$ cat src/rtl/div_pkg.sv
// Shared types and constants for the sequential divider.
// FSM encoding, operation select values and default width.
package div_pkg;

  localparam int DIV_WIDTH_DEF = 32;

  localparam logic DIV_OP_QUO = 1'b1;
  localparam logic DIV_OP_REM = 1'b0;

  typedef enum logic [2:0] {
    S_IDLE = 3'd0,
    S_PREP = 3'd1,
    S_ITER = 3'd2,
    S_FIX  = 3'd3,
    S_DONE = 3'd4
  } div_state_e;

endpackage

$ cat src/rtl/div_step.sv
// One restoring radix-2 division step.
// Shift in the next dividend bit, compare, subtract.
module div_step #(
  parameter int WIDTH = 32
) (
  input  logic [WIDTH:0]   rem_i,
  input  logic [WIDTH-1:0] quo_i,
  input  logic [WIDTH-1:0] dvs_i,
  output logic [WIDTH:0]   rem_o,
  output logic [WIDTH-1:0] quo_o
);

  logic [WIDTH:0] sh;
  logic [WIDTH:0] dv;
  logic [WIDTH:0] df;
  logic           qb;
  logic           unused_msb;

  // Partial remainder stays below the divisor, so its MSB is always 0.
  assign unused_msb = rem_i[WIDTH];

  assign sh    = {rem_i[WIDTH-1:0], quo_i[WIDTH-1]};
  assign dv    = {1'b0, dvs_i};
  assign df    = sh - dv;
  assign qb    = (sh >= dv);
  assign rem_o = qb ? df : sh;
  assign quo_o = {quo_i[WIDTH-2:0], qb};

endmodule

$ cat src/rtl/div_seq.sv
// Multi-cycle restoring divider with tag, flush and
// valid/ready result handshake.
module div_seq
  import div_pkg::*;
#(
  parameter int WIDTH  = DIV_WIDTH_DEF,
  parameter int ADDR_W = 5
) (
  input  logic              clk,
  input  logic              rst,
  input  logic              div_en_in,
  output logic              div_ready,
  input  logic              div_op,
  input  logic              div_sign,
  input  logic [WIDTH-1:0]  div_sr0,
  input  logic [WIDTH-1:0]  div_sr1,
  input  logic [ADDR_W-1:0] div_addr_in,
  input  logic              div_flush,
  output logic              div_en_out,
  input  logic              div_out_ready,
  output logic [WIDTH-1:0]  div_result,
  output logic [ADDR_W-1:0] div_addr_out,
  output logic              div_dbz,
  output logic              stall_because_div
);

  localparam int CW = $clog2(WIDTH);

  div_state_e state_q, state_d;

  logic [CW-1:0]     cnt_q, cnt_d;
  logic [WIDTH:0]    rem_q, rem_d;
  logic [WIDTH-1:0]  quo_q, quo_d;
  logic [WIDTH-1:0]  dvs_q, dvs_d;
  logic [WIDTH-1:0]  dvd_q, dvd_d;
  logic              op_q, op_d;
  logic              sign_q, sign_d;
  logic              qneg_q, qneg_d;
  logic              rneg_q, rneg_d;
  logic              zero_q, zero_d;
  logic [ADDR_W-1:0] tag_q, tag_d;
  logic [WIDTH-1:0]  res_q, res_d;
  logic [ADDR_W-1:0] addr_q, addr_d;
  logic              dbzo_q, dbzo_d;

  logic [WIDTH:0]   rem_s;
  logic [WIDTH-1:0] quo_s;
  logic [WIDTH-1:0] mag0;
  logic [WIDTH-1:0] mag1;
  logic [WIDTH-1:0] qfix;
  logic [WIDTH-1:0] rfix;

  div_step #(
    .WIDTH(WIDTH)
  ) u_step (
    .rem_i(rem_q),
    .quo_i(quo_q),
    .dvs_i(dvs_q),
    .rem_o(rem_s),
    .quo_o(quo_s)
  );

  assign mag0 = (sign_q && dvd_q[WIDTH-1]) ? -dvd_q : dvd_q;
  assign mag1 = (sign_q && dvs_q[WIDTH-1]) ? -dvs_q : dvs_q;

  // Divide-by-zero results are passed through unsigned-corrected.
  assign qfix = (qneg_q && !zero_q) ? -quo_q : quo_q;
  assign rfix = (rneg_q && !zero_q) ? -rem_q[WIDTH-1:0]
                                    : rem_q[WIDTH-1:0];

  always_comb begin
    state_d = state_q;
    cnt_d   = cnt_q;
    rem_d   = rem_q;
    quo_d   = quo_q;
    dvs_d   = dvs_q;
    dvd_d   = dvd_q;
    op_d    = op_q;
    sign_d  = sign_q;
    qneg_d  = qneg_q;
    rneg_d  = rneg_q;
    zero_d  = zero_q;
    tag_d   = tag_q;
    res_d   = res_q;
    addr_d  = addr_q;
    dbzo_d  = dbzo_q;
    unique case (state_q)
      S_IDLE: begin
        if (div_en_in) begin
          op_d    = div_op;
          sign_d  = div_sign;
          dvd_d   = div_sr0;
          dvs_d   = div_sr1;
          tag_d   = div_addr_in;
          state_d = S_PREP;
        end
      end
      S_PREP: begin
        qneg_d = sign_q & (dvd_q[WIDTH-1] ^ dvs_q[WIDTH-1]);
        rneg_d = sign_q & dvd_q[WIDTH-1];
        rem_d  = '0;
        cnt_d  = CW'(WIDTH - 1);
        zero_d = (dvs_q == '0);
        if (zero_d) begin
          quo_d   = '1;
          rem_d   = {1'b0, dvd_q};
          state_d = S_FIX;
        end else begin
          quo_d   = mag0;
          dvs_d   = mag1;
          state_d = S_ITER;
        end
      end
      S_ITER: begin
        rem_d = rem_s;
        quo_d = quo_s;
        if (cnt_q == '0) begin
          state_d = S_FIX;
        end else begin
          cnt_d = cnt_q - 1'b1;
        end
      end
      S_FIX: begin
        res_d   = (op_q == DIV_OP_QUO) ? qfix : rfix;
        addr_d  = tag_q;
        dbzo_d  = zero_q;
        state_d = S_DONE;
      end
      S_DONE: begin
        if (div_out_ready) begin
          state_d = S_IDLE;
        end
      end
      default: state_d = S_IDLE;
    endcase
    // Flush beats every transition, including the DONE handshake.
    if (div_flush) begin
      state_d = S_IDLE;
    end
  end

  always_ff @(posedge clk) begin
    if (rst) begin
      state_q <= S_IDLE;
      cnt_q   <= '0;
      rem_q   <= '0;
      quo_q   <= '0;
      dvs_q   <= '0;
      dvd_q   <= '0;
      op_q    <= 1'b0;
      sign_q  <= 1'b0;
      qneg_q  <= 1'b0;
      rneg_q  <= 1'b0;
      zero_q  <= 1'b0;
      tag_q   <= '0;
      res_q   <= '0;
      addr_q  <= '0;
      dbzo_q  <= 1'b0;
    end else begin
      state_q <= state_d;
      cnt_q   <= cnt_d;
      rem_q   <= rem_d;
      quo_q   <= quo_d;
      dvs_q   <= dvs_d;
      dvd_q   <= dvd_d;
      op_q    <= op_d;
      sign_q  <= sign_d;
      qneg_q  <= qneg_d;
      rneg_q  <= rneg_d;
      zero_q  <= zero_d;
      tag_q   <= tag_d;
      res_q   <= res_d;
      addr_q  <= addr_d;
      dbzo_q  <= dbzo_d;
    end
  end

  assign div_ready         = (state_q == S_IDLE);
  assign stall_because_div = (state_q != S_IDLE);
  assign div_en_out        = (state_q == S_DONE);
  assign div_result        = res_q;
  assign div_addr_out      = addr_q;
  assign div_dbz           = dbzo_q;

endmodule

$ cat config.mk
export PLATFORM = ihp-sg13g2
export DESIGN_NAME = div_seq
export DESIGN_NICKNAME = d
export VERILOG_FILES = /design/src/rtl/div_pkg.sv /design/src/rtl/div_step.sv /design/src/rtl/div_seq.sv
export SDC_FILE = /design/constraint.sdc
export NUM_CORES = 1
export LEC_CHECK = 0
export BUFFER_PORTS_ARGS = -buffer_cell sg13g2_buf_2
export CAP_MARGIN = 20
export CORE_AREA = 18 18 296 299
export CTS_BUF_LIST = sg13g2_buf_4 sg13g2_buf_8
export DETAILED_ROUTE_END_ITERATION = 16
export DIE_AREA = 0 0 314 317
export PLACE_DENSITY = 0.56
export SYNTH_ARGS = -nofsm -noshare
export SYNTH_HDL_FRONTEND = slang
export SYNTH_SLANG_ARGS = --single-unit
$ cat constraint.sdc
create_clock -name clk -period 7.2 [get_ports clk]
set_input_delay 0.36 -clock clk [delete_from_list [all_inputs] [get_ports clk]]
set_output_delay 0.36 -clock clk [all_outputs]
set_load 0.1 [all_outputs]
Word level (Yosys, flattened, before mapping). Cells that the tools add are included.

$add $sub $neg: 6. $lt $le $gt $ge: 1. Eq/ne operators: 10. Muxes and demuxes: 20. Bitwise operators: 3. Reductions and logical operators: 16.

Operators with widths (count): two-way mux 32 bit (10); case mux 32 bit (2 select lines) (3); negator 32 bit (4); >= comparator 33 x 32 -> 1 bit (1); logical NOT 32 bit (1); subtractor 32 bit (1); case mux 3 bit (5 select lines) (1); inequality test 2 bit (second input constant) (5); case mux 5 bit (2 select lines) (1); two-way mux 3 bit (3); equality test 3 x 2 -> 1 bit (second input constant) (2); logical NOT 5 bit (1); two-way mux 5 bit (1); subtractor 5 x 1 -> 5 bit (second input constant) (1); logical AND 1 bit (4); AND reduction 2 bit (2); AND reduction 4 bit (1); nonzero test 2 bit (2); equality test 3 x 1 -> 1 bit (second input constant) (1); equality test 3 bit (second input constant) (1); logical NOT 3 bit (1); AND reduction 3 bit (1); nonzero test 3 bit (1); AND 1 bit (2); 5 further kinds (5).

Register bits after elaboration: 184. Input port bits: 76. Output and inout bits: 41. Word-level logic and storage cells: 71.

Longest topological paths before layout. Gate-level depths: netlist of run 1.

Depth after elaboration: 4. Gate-level depth with buffers: 24. Depth with buffers taken out: 15.

Hierarchy. Synthesis of run 1 repeated with hierarchy kept, for this count alone.

Cell total of the unflattened synthesis: 1798. Area, all modules: 24891.0 um^2.

By module, submodules not included: div_seq (instances 1, cells each 1376, area an instance 20768.8 um^2, seq. area each 9062.9 um^2); div_step (instances 1, cells each 422, area an instance 4122.2 um^2, seq. area each 0.0 um^2).

Worst setup path after synthesis of run 1. Ideal clock, no wire load.

Kind: reg-to-reg. From: register dvs_q[2]. To: register quo_q[28]. Library setup time: 0.122 ns. Arrival time: 2.392 ns. Data required time: 7.078 ns. Path slack: 4.686 ns. Stages on the path, launching flop included: 25. Path buffers: 9. Clock period less this slack: 2.514 ns. Cells stage by stage: dfrbpq_1 > buf_8 > inv_1 > nand2_2 > nor4_2 > nand2b_2 > buf_4 > or2_1 > buf_4 > or4_1 > buf_4 > nand3b_1 > or2_1 > buf_4 > nor3_2 > nand3_1 > buf_4 > nor4_2 > buf_8 > nor2_1 > buf_8 > buf_8 > a221oi_1 > a21oi_1 > nor2_1.

Word-level cells in the longest chain between the ends: 3.

Ends and longest elaborated chain: start: declaration (line div_seq.sv:34) `logic [WIDTH-1:0] dvs_q, dvs_d;`; start signal: assignment (line div_seq.sv:164) `dvs_q <= dvs_d;`; logical NOT 32 bit (line div_seq.sv:103) `zero_d = (dvs_q == '0);`; two-way mux 32 bit (line div_seq.sv:104) `if (zero_d) begin`; case mux 32 bit (2 select lines) (line div_seq.sv:87) `unique case (state_q)`; end signal: assignment (line div_seq.sv:163) `quo_q <= quo_d;`; end: declaration (line div_seq.sv:33) `logic [WIDTH-1:0] quo_q, quo_d;`.

Every way passes these cells. A chain may end at the register's enable or synchronous reset.

Final worst setup path of run 1.
From: register rem_q[3]. To: register rem_q[4].

Word-level cells in the longest chain between the ends: 3. Elaborated cells between the ends (all ways): 4. Classes of those cells: add/sub: 1; order compare: 1; mux: 2.

Ends and longest elaborated chain: start: declaration (line div_seq.sv:32) `logic [WIDTH:0] rem_q, rem_d;`; start signal: assignment (line div_seq.sv:162) `rem_q <= rem_d;`; subtractor 32 bit or >= comparator 33 x 32 -> 1 bit (tied branches) (line div_step.sv:24, div_step.sv:25); two-way mux 32 bit * (line div_step.sv:26) `assign rem_o = qb ? df : sh;`; case mux 32 bit (2 select lines) * (line div_seq.sv:87).

Mark *: on every way between the ends. The rest lies on a longest branch, timed or not.

==> results.md, run 1 <==
* Initial antenna violation count at 0
* F_max at 0.302 GHz
* Ports at 117
* Worst r2r src: rem_q[3]$_SDFFE_PP0P_
* Hold Crit Depth at 3
* Clk sinks at 184
* Pre-CTS setup slack at 3.91 ns
* Top area cells in the synthesized netlist: dfrbpq_1, a21oi_1, nand2_1, xnor2_1, buf_1
* Setup-failing EPs final at 0
* Failing checks: max-fanout violations
* Gr ovfl total at 0
* First-pass GRT wire length at 90500 µm
* Top FF cell, synth: dfrbpq_1
* Post-route ant nets at 0
* PwrDens at 100 nW/µm²
* Std-Cell Rows at 74
* Min Tclk post-route at 3.31 ns
* Worst slew pin tran at 0.413 ns
* Final #Nets at 2167
* Diode count at 0
* Yosys warning total at 1
* CTS root buffer: buf_8
* Post-layout worst setup margin at 3.89 ns
* Setup crit start kind: register
* Total track usage at 7.72%
* RePlAce Congestion at 0.506
* Final wirelength at 58700 µm
* Max Root-Sink Buffers at 3
* Final Slew Violations at 0
* CORE AREA at 77600 µm²
* #FFs+latches synth at 184
* Top-count cell post-synth: nand2_1
* CTS tree: done
* Commonest cells post-synth: nand2_1, a21oi_1, buf_1, dfrbpq_1, nor2_1
* Hold violation total from the final report at 0
* Hold-fix buffers at CTS at 0
* Fraction of layout cells with a size suffix above 1 at 9.16%
* Max-fanout violation count at 1
* RR Endpoint: rem_q[4]$_SDFFE_PP0P_
* Unrepaired setup endpoints after global routing: no
* Netlist cell types at 38
* Num CTS Buffers at 49
* Max cap viols at 0
* Initial drt markers at 759
* Synth-to-layout area growth at 10.6%
* Area share of the largest cell type after synthesis at 36.8%
* Skew-Pair Late Insertion Delay at 0.32 ns
* Hold EP: dvd_q[25]$_SDFFE_PP0P_
* # DRC at 0
* Hold Path Origin: div_sr0[25]
* First-pass DRT Iterations at 5
* Vias per cell at 6.08
* Critical path data required time at 7.37 ns
* R2R Setup Slk at 3.89 ns
* Die ar. at 99500 µm²
* Die W at 314 µm
* Setup TNS at 0 ns
* CP Capture Type: register
* Syn Std Cell Area at 24500 µm²
* Worst min path class: input pin to register
* Leak Pwr at 3220 nW
* H-tree Lvls at 5
* Number of global-route vias before repair at 12828
* Status: finished with violations
* Syn Area/Cell at 13.3 µm²
* Post-CTS Setup Inserts at 0
* Post-DP HPWL at 48000 µm
* DR WL/cell at 28.0 µm
* Well Taps at 0
* Post-synth top area cell: dfrbpq_1
* Largest net degree at the start of global routing at 17
* PostCTS Resize Cnt at 0
* Max FO, Critical Path at 8
* Vias at 12748
* Crit path DAT at 3.48 ns
* Initial Util at 31.6%
* VDD IR max at 1.07 mV
* Kind of critical path: register to register
* Post-synthesis sequential area ratio at 36.8%
* Fill cells at 5251
* Die H at 317 µm
* Clock slew at reported path FFs at 0.03 ns
* Cells after synthesis at 1839
* Reg2Reg Depth at 17
* Clock Skews at 0.0114 ns
* Final Cycle Share at 46.0%
* Worst slew margin at 83.5%
* Port bufs at 116
## routing by layer
layer	track usage, %	routed length, µm	vias up
Metal2	19.3	31400	5872
Metal1	-	-	6600
Metal3	12.1	25100	272
Metal5	0	49	-
Metal4	0.185	2110	4
## worst max path at each step
stage,startpoint,to
2_1_floorplan,dvs_q[2]$_SDFFE_PP0P_,quo_q[28]$_SDFFE_PP0P_
3_3_place_gp,dvs_q[0]$_SDFFE_PP0P_,rem_q[29]$_SDFFE_PP0P_
3_5_place_dp,dvs_q[0]$_SDFFE_PP0P_,rem_q[29]$_SDFFE_PP0P_
4_1_cts,dvs_q[0]$_SDFFE_PP0P_,rem_q[29]$_SDFFE_PP0P_
5_1_grt,rem_q[3]$_SDFFE_PP0P_,rem_q[4]$_SDFFE_PP0P_
6_report,rem_q[3]$_SDFFE_PP0P_,rem_q[4]$_SDFFE_PP0P_
## per-stage QoR
stage / instances / hold slack (ns) / cell area [µm²] / power [mW] / util [%]
4_1_cts: 2097 / 0.171 / 27100 / 2.72 / 34.9
3_3_place_gp: 2040 / 0.283 / 25900 / 1.89 / 33.4
6_report: 2097 / 0.208 / 27100 / 2.72 / 34.9
2_1_floorplan: 2022 / 0.273 / 25900 / 1.81 / -
5_1_grt: 2097 / 0.161 / 27100 / 2.83 / 34.9
3_5_place_dp: 2040 / 0.287 / 25900 / 1.90 / 33.4
## flip-flops by register name, indices dropped and copies added (netlist names), 3 cells and up
register,flops
dvd_q,32
cnt_q,5
div_addr_out,5
quo_q,32
div_result,32
rem_q,32
dvs_q,32
state_q,3
tag_q,5
## worst max-delay path: stages, from the launching register on
cell and delay [ns]:
dfrbpq_1 0.26, inv_1 0.10, nor3_1 0.15, a221oi_1 0.15, nor3_1 0.21, nand4_1 0.17, a22oi_1 0.31, a21o_1 0.23
a21oi_1 0.10, o21ai_1 0.18, a21oi_1 0.11, o21ai_1 0.23, buf_1 0.20, buf_1 0.18, buf_1 0.21, nand2_1 0.09
xnor2_1 0.11, a221oi_1 0.17
## cell usage in the layout, fill, tap and decap left out, drive strengths merged, types with 23 or more instances in the layout
cell type  instances
buf              323
inv               84
a21oi            209
nor2             178
a21o              25
a221oi            72
xor2              43
nand2            261
dfrbpq           184
nor3              60
tiehi            184
a22oi             36
nor2b             23
o21ai            131
xnor2            111
nand3             42
nand2b            44
## area by class of cell
| class | count | area [µm²] | area share [%] |
|---|---|---|---|
| multi-input cells | 1322 | 12900 | 47.8 |
| flip-flops and latches | 184 | 9010 | 33.2 |
| repair buffers | 274 | 2200 | 8.11 |
| tie cells | 184 | 1340 | 4.93 |
| clock buffers | 49 | 1160 | 4.26 |
| inverters | 76 | 417 | 1.54 |
| clock inverters | 8 | 43.5 | 0.161 |
## logic make-up after synthesis
group | count (synthesis) | share of synthesized area, %
AOI/OAI and AO/OA | 473 | 19.7
xor gates and xnor gates | 154 | 9.11
buffers and inverters | 332 | 10.4
DFF | 184 | 36.8
muxes | 2 | 0.148
other | 1 | 0.0296
and+or+nand+nor | 693 | 23.8
## where the power goes
group	switching [mW]	total (mW)	internal [mW]
clock network	0.320	0.826	0.502
logic	0.247	0.401	0.153
registers	0.0480	1.49	1.44
Note: power is estimated with default switching activity, not from simulation.
==> run 2, diff against run 1 <==
--- a/config.mk
+++ b/config.mk
@@ -5,13 +5,14 @@
 export SDC_FILE = /design/constraint.sdc
 export NUM_CORES = 1
 export LEC_CHECK = 0
+export ABC_AREA = 1
 export BUFFER_PORTS_ARGS = -buffer_cell sg13g2_buf_2
 export CAP_MARGIN = 20
-export CORE_AREA = 18 18 296 299
+export CORE_AREA = 18 18 287 290
 export CTS_BUF_LIST = sg13g2_buf_4 sg13g2_buf_8
 export DETAILED_ROUTE_END_ITERATION = 16
-export DIE_AREA = 0 0 314 317
-export PLACE_DENSITY = 0.56
+export DIE_AREA = 0 0 305 308
+export PLACE_DENSITY = 0.58
 export SYNTH_ARGS = -nofsm -noshare
 export SYNTH_HDL_FRONTEND = slang
 export SYNTH_SLANG_ARGS = --single-unit
==> constraint.sdc (replaced) <==
create_clock -name clk -period 2.9 [get_ports clk]
set_input_delay 0.145 -clock clk [delete_from_list [all_inputs] [get_ports clk]]
set_output_delay 0.145 -clock clk [all_outputs]
set_load 0.1 [all_outputs]
==> run 2 against run 1 <==
The run ends with max-fanout violations, negative setup slack unresolved. Wire length rose by 8.8%. Highest routed layer unchanged. Sequential share of layout area down 4.5 points. Register-to-register slack lost 4.4 ns. Critical path type unchanged.
==> results.md, run 2 <==
* Max cap viols at 0
* Clk sinks at 184
* First-pass GRT wire length at 99500 µm
* Max FO, Critical Path at 8
* Port bufs at 116
* Area after DPL at 27000 µm²
* Largest net degree at the start of global routing at 17
* Status: finished with violations
* Post-synthesis sequential area ratio at 39.4%
* Well Taps at 0
* Final wirelength at 63900 µm
* Min Tclk post-route at 3.43 ns
* Top-count cell post-synth: a21oi_1
* Max-fanout violation count at 1
* Commonest cells after routing, fill and taps aside: buf_1, o21ai_1, a21oi_1
* Tot Pwr at 7.79 mW
* Final instance area at 31400 µm²
* DR WL/cell at 24.3 µm
* Leak Pwr at 2680 nW
* Clock slew at reported path FFs at 0.03 ns
* Most used cell, CP: nand2_2
* Failing checks: max-fanout violations, negative setup slack
* Cells after synthesis at 1772
* Kind of critical path: register to register
* Final Slew Violations at 0
* Power share of the combinational group at 25.4%
* Commonest non-fill, non-tap cell in the layout: buf_1
* Std-Cell Rows at 71
* Gr ovfl total at 0
* Final #Nets at 2695
* Post-synth top area cell: dfrbpq_1
* Die W at 305 µm
* Area share of the largest cell type after synthesis at 39.4%
* H-tree Lvls at 5
* Initial drt markers at 956
* Netlist cell types at 33
* Sw Share at 25.6%
* Clock Skews at 0.00689 ns
* #FFs+latches synth at 184
* Internal at 5.79 mW
* VDD IR max at 11.5 mV
* Diode count at 0
* Die H at 308 µm
* Num CTS Buffers at 49
* Ports at 117
* Die ar. at 93900 µm²
* Seq pwr share at 48.4%
* Vias at 14786
* First-pass DRT Iterations at 4
* Clock power frac at 26.2%
* Number of global-route vias before repair at 14670
* Vias per cell at 5.63
* R2R Setup Slk at -0.53 ns
* Fill cells at 4583
* Total track usage at 9.06%
* WL Metal3 at 24900 µm
* Max Root-Sink Buffers at 3
* Slowest cell on crit path: dfrbpq_2
* Hold violation total from the final report at 0
* CTS tree: done
* Slowest stage delay, CP at 0.21 ns
* CTS root buffer: buf_8
* Unrepaired setup endpoints after global routing: yes
* Post-layout worst setup margin at -0.530 ns
* Fraction of layout cells with a size suffix above 1 at 17.1%
* Final Cycle Share at 118%
* Worst slew margin at 83.7%
* Setup-failing EPs final at 78
* CORE AREA at 72000 µm²
* Synth-to-layout area growth at 37.0%
* RePlAce Congestion at 0.535
* Initial antenna violation count at 0
* Worst slew pin tran at 0.408 ns
* Syn Area/Cell at 12.9 µm²
* Setup crit start kind: register
* CP Capture Type: register
* Skew-Pair Late Insertion Delay at 0.32 ns
* Metal4 routed WL at 4860 µm
* Top FF cell, synth: dfrbpq_1
* Worst min path class: input pin to register
* Critical path data required time at 3.09 ns
* Crit path DAT at 3.62 ns
* PwrDens at 248 nW/µm²
* Routed length on Metal2 at 34100 µm
* F_max at 0.292 GHz
* Top area cells in the synthesized netlist: dfrbpq_1, a21oi_1, o21ai_1, nand2_1, xnor2_1
* Psw at 2.00 mW
* Commonest cells post-synth: a21oi_1, o21ai_1, nand2_1, dfrbpq_1, inv_1
* Yosys warning total at 1
* Post-route ant nets at 0
* Syn Std Cell Area at 22900 µm²
* # DRC at 0
* Initial Util at 31.8%
* Post-DP HPWL at 46700 µm
run 2: changes by cell type in the layout (fill, tap and decap cells not counted), sizes merged, moves of 33 or more:
cell    delta
o21ai    +135
inv      +109
xnor2     -41
buf      +471
xor2      -33
a21oi    +127
nand2     -46
nor2      -37
nand3     +48
nor3      -42
a221oi    -65
run 2: per-stage QoR:
step / setup TNS [ns] / instances / util (%) / setup slack, ns / hold WS, ns
6_report: -29.74 / 2625 / 43.6 / -0.530 / 0.0381
5_1_grt: -55.74 / 2625 / 43.6 / -0.842 / 0.000527
4_1_cts: -15.70 / 2703 / 43.1 / -0.277 / 0.00309
3_5_place_dp: -19.08 / 2285 / 37.5 / -0.471 / 0.284
3_3_place_gp: -12.69 / 2284 / 37.5 / -0.259 / 0.279
2_1_floorplan: -15.14 / 1955 / - / -0.276 / 0.269
run 2: routing by layer:
layer   GRT usage, %  vias to the layer above  part of all wire [%]
Metal1             -                     7622                     -
Metal4          1.40                        8                   7.6
Metal2          23.6                     6544                    53
Metal3          12.6                      612                    39
Metal5             0                        -                 0.081
run 2: what timing repair did:
action	4_1_cts	5_1_grt
gates resized for setup	45	146
setup buffers	364	46
hold buffers	2	2
hold endpoints to repair	4	3
pin swaps	15	50
endpoints found under the setup margin	71	88
cloned	0	0
run 2: logic make-up (layout without fill, tap and decap cells):
logic type | Yosys count | in the layout | synth area share, %
AO/OA/AOI/OAI | 661 | 661 | 27.0
flip-flops | 184 | 184 | 39.4
buffers and inverters | 321 | 991 | 9.51
XOR/XNOR | 80 | 80 | 5.07
other | 1 | 184 | 0.0317
AND/OR/NAND/NOR | 525 | 525 | 19.0
run 2: path summary, 6_finish.rpt:
path | start | depth (start not counted) | end
min | div_sr0[28] | 3 | dvd_q[28]$_SDFFE_PP0P_
max | rem_q[1]$_SDFFE_PP0P_ | 40 | rem_q[0]$_SDFFE_PP0P_
min reg2reg | tag_q[3]$_SDFFE_PP0P_ | 2 | tag_q[3]$_SDFFE_PP0P_
max reg2reg | rem_q[1]$_SDFFE_PP0P_ | 40 | rem_q[0]$_SDFFE_PP0P_
run 2: worst max-delay path, delay by kind of cell (launching register included):
kind | cells | cell delay, ns
simple gates | 30 | 2.16
buf+inv | 6 | 0.54
compound gates | 3 | 0.30
flops | 1 | 0.21
xor+xnor | 1 | 0.12
run 2: power by group through the flow:
stage               logic (mW)  registers [mW]  clock network [mW]
finish                    1.98            3.77                2.04
global route              2.20            3.79                2.20
CTS                       1.70            3.77                2.07
detailed placement        1.32            3.80                   0
global placement          1.29            3.79                   0
floorplan                0.877            3.73                   0
run 2: final cells by class:
class / instances / area, µm² / area share, %
tie cells: 184 / 1340 / 4.26
clock buffers: 49 / 1160 / 3.68
flip-flops and latches: 184 / 9020 / 28.8
inverters: 185 / 1080 / 3.44
repair buffers: 749 / 6350 / 20.2
clock inverters: 8 / 43.5 / 0.139
multi-input cells: 1266 / 12400 / 39.5
==> run 3, diff against run 2 <==
--- a/config.mk
+++ b/config.mk
@@ -8,11 +8,12 @@
 export ABC_AREA = 1
 export BUFFER_PORTS_ARGS = -buffer_cell sg13g2_buf_2
 export CAP_MARGIN = 20
-export CORE_AREA = 18 18 287 290
+export CORE_AREA = 18 18 246 339
 export CTS_BUF_LIST = sg13g2_buf_4 sg13g2_buf_8
 export DETAILED_ROUTE_END_ITERATION = 16
-export DIE_AREA = 0 0 305 308
+export DIE_AREA = 0 0 264 357
 export PLACE_DENSITY = 0.58
+export SETUP_SLACK_MARGIN = 0.05
 export SYNTH_ARGS = -nofsm -noshare
 export SYNTH_HDL_FRONTEND = slang
 export SYNTH_SLANG_ARGS = --single-unit
==> run 3 against run 2 <==
The run still ends with max-fanout violations, negative setup slack unresolved. Final cell count down 6.2%. Register-to-register slack better by 0.20 ns. Utilization down 2.2 points. Flip-flop and latch count unchanged. Die area up 0.33%. Combinational power down 21%. Sequential power about the same. Final area down 4.8%.
==> results.md, run 3 (same netlist as run 2, synthesis figures left out) <==
* Status: finished with violations
* Failing checks: max-fanout violations, negative setup slack
* Fraction of layout cells with a size suffix above 1 at 16.5%
* Reg2Reg Depth at 43
* Psw at 1.79 mW
* WL Metal3 at 26100 µm
* Clock Skews at 0.00965 ns
* RePlAce Congestion at 0.480
* Diode count at 0
* Hold Crit Depth at 3
* Placed cells at 2288
* CTS root buffer: buf_8
* Post-DP HPWL at 46800 µm
* Initial Util at 31.7%
* Max-fanout violation count at 1
* Pre-CTS setup slack at -0.357 ns
* Number of non-filler instances in the completed layout at 2462
* Die H at 357 µm
* PwrDens at 246 nW/µm²
* Hold EP: dvs_q[3]$_SDFFE_PP0P_
* CTS tree: done
* Clk sinks at 184
* Slowest stage delay, CP at 0.18 ns
* Setup TNS at -18.07 ns
* Std-Cell Rows at 84
* Final Cycle Share at 111%
* Final #Nets at 2532
* First-pass GRT wire length at 89500 µm
* # DRC at 0
* Worst r2r src: dvs_q[1]$_SDFFE_PP0P_
* VDD IR max at 6.29 mV
* Hold Path Origin: div_sr1[3]
* Clock power frac at 27.5%
* Final instance area at 29900 µm²
* Min Tclk post-route at 3.23 ns
* Unrepaired setup endpoints after global routing: yes
* Initial antenna violation count at 0
* Num CTS Buffers at 49
* CP Capture Type: register
* Total track usage at 8.17%
* Seq pwr share at 51.2%
* Fill cells at 4699
* Final Slew Violations at 0
* Worst slew pin tran at 0.436 ns
* Setup-failing EPs final at 74
* Commonest non-fill, non-tap cell in the layout: buf_1
* Kind of critical path: register to register
* Crit path DAT at 3.42 ns
* Well Taps at 0
* Critical path data required time at 3.10 ns
* Max Root-Sink Buffers at 3
* Max FO, Critical Path at 8
* Internal at 5.56 mW
* R2R Setup Slk at -0.33 ns
* Tot Pwr at 7.35 mW
* Most used cell, CP: nor2_2
* DR WL/cell at 24.0 µm
* Vias per cell at 5.53
* Synth-to-layout area growth at 30.4%
* Min Hold Slack at 0.0376 ns
* Gr ovfl total at 0
* Clock slew at reported path FFs at 0.03 ns
* Vias at 13606
* Worst min path class: input pin to register
* Post-layout worst setup margin at -0.326 ns
* Setup crit start kind: register
* Initial drt markers at 785
* F_max at 0.310 GHz
* Sw Share at 24.4%
* First-pass DRT Iterations at 5
* Leak Pwr at 2770 nW
* Final core occ at 41.3%
* CORE AREA at 72200 µm²
* Final wirelength at 59200 µm
* Port bufs at 116
* Die W at 264 µm
* Metal4 routed WL at 2200 µm
* Hold violation total from the final report at 0
* Slowest cell on crit path: dfrbpq_2
* Ports at 117
* Worst slew margin at 82.6%
* Max cap viols at 0
* Number of global-route vias before repair at 13563
* H-tree Lvls at 5
* Area after DPL at 27100 µm²
* Routed length on Metal2 at 30800 µm
* Post-route ant nets at 0
* Commonest cells after routing, fill and taps aside: buf_1, a21oi_1, o21ai_1
* Die ar. at 94200 µm²
* Skew-Pair Late Insertion Delay at 0.33 ns
* Power share of the combinational group at 21.3%
* Largest net degree at the start of global routing at 17
* RR Endpoint: rem_q[6]$_SDFFE_PP0P_
==> run 3: changes by cell type in the layout (fill, tap and decap cells not counted), sizes merged <==
cell         before  now
buf             794  613
dlygate4sd3       4   22
==> run 3: worst max-delay path by stage <==
| stage | slack (ns) | start | end | cells past startpoint |
|---|---|---|---|---|
| global placement | -0.28 | dvs_q[2]$_SDFFE_PP0P_ | quo_q[19]$_SDFFE_PP0P_ | 43 |
| detailed placement | -0.36 | dvs_q[1]$_SDFFE_PP0P_ | rem_q[16]$_SDFFE_PP0P_ | 42 |
| finish | -0.33 | dvs_q[1]$_SDFFE_PP0P_ | rem_q[6]$_SDFFE_PP0P_ | 43 |
| global route | -0.66 | dvs_q[1]$_SDFFE_PP0P_ | rem_q[28]$_SDFFE_PP0P_ | 43 |
| CTS | -0.29 | dvs_q[0]$_SDFFE_PP0P_ | rem_q[28]$_SDFFE_PP0P_ | 43 |
| floorplan | -0.28 | dvs_q[0]$_SDFFE_PP0P_ | rem_q[12]$_SDFFE_PP0P_ | 42 |
==> run 3: power groups by stage <==
stage | Sequential [mW] | Clock [mW] | Combinational, mW
after floorplan | 3.73 | 0 | 0.877
after global placement | 3.78 | 0 | 1.33
after detailed placement | 3.79 | 0 | 1.35
after CTS | 3.76 | 2.05 | 1.49
after global routing | 3.78 | 2.16 | 1.74
final | 3.76 | 2.02 | 1.57
==> run 3: cell type report <==
cell class                      count  area (µm²)  area share [%]
Sequential cell                   184        9020            30.2
Timing Repair Buffer              586        5040            16.9
Inverter                          185        1070            3.58
Multi-Input combinational cell   1266       12200            40.8
Clock buffer                       49        1160            3.87
Tie cell                          184        1340            4.47
Clock inverter                      8        43.5           0.146
==> run 3: layer usage <==
layer	track usage [%]	vias to the layer above	part of all wire [%]
Metal2	20.0	5996	52
Metal1	-	7289	-
Metal3	13.1	321	44
Metal5	0	-	0
Metal4	0.199	0	3.7
==> run 3: timing repair <==
| item | 4_1_cts | 5_1_grt |
|---|---|---|
| setup buffers | 86 | 22 |
| resized for setup | 42 | 70 |
| hold buffers | 11 | 11 |
| pin swaps | 14 | 25 |
| endpoints found under the setup margin | 78 | 84 |
| endpoints found under the hold margin | 11 | 11 |
==> run 3: worst max-delay path, delay by kind of cell (launching register included) <==
| kind | cells | cell delay [ns] |
|---|---|---|
| and+or+nand+nor | 28 | 2.11 |
| buffers and inverters | 13 | 0.68 |
| DFF | 1 | 0.18 |
| AOI/OAI and AO/OA | 2 | 0.13 |
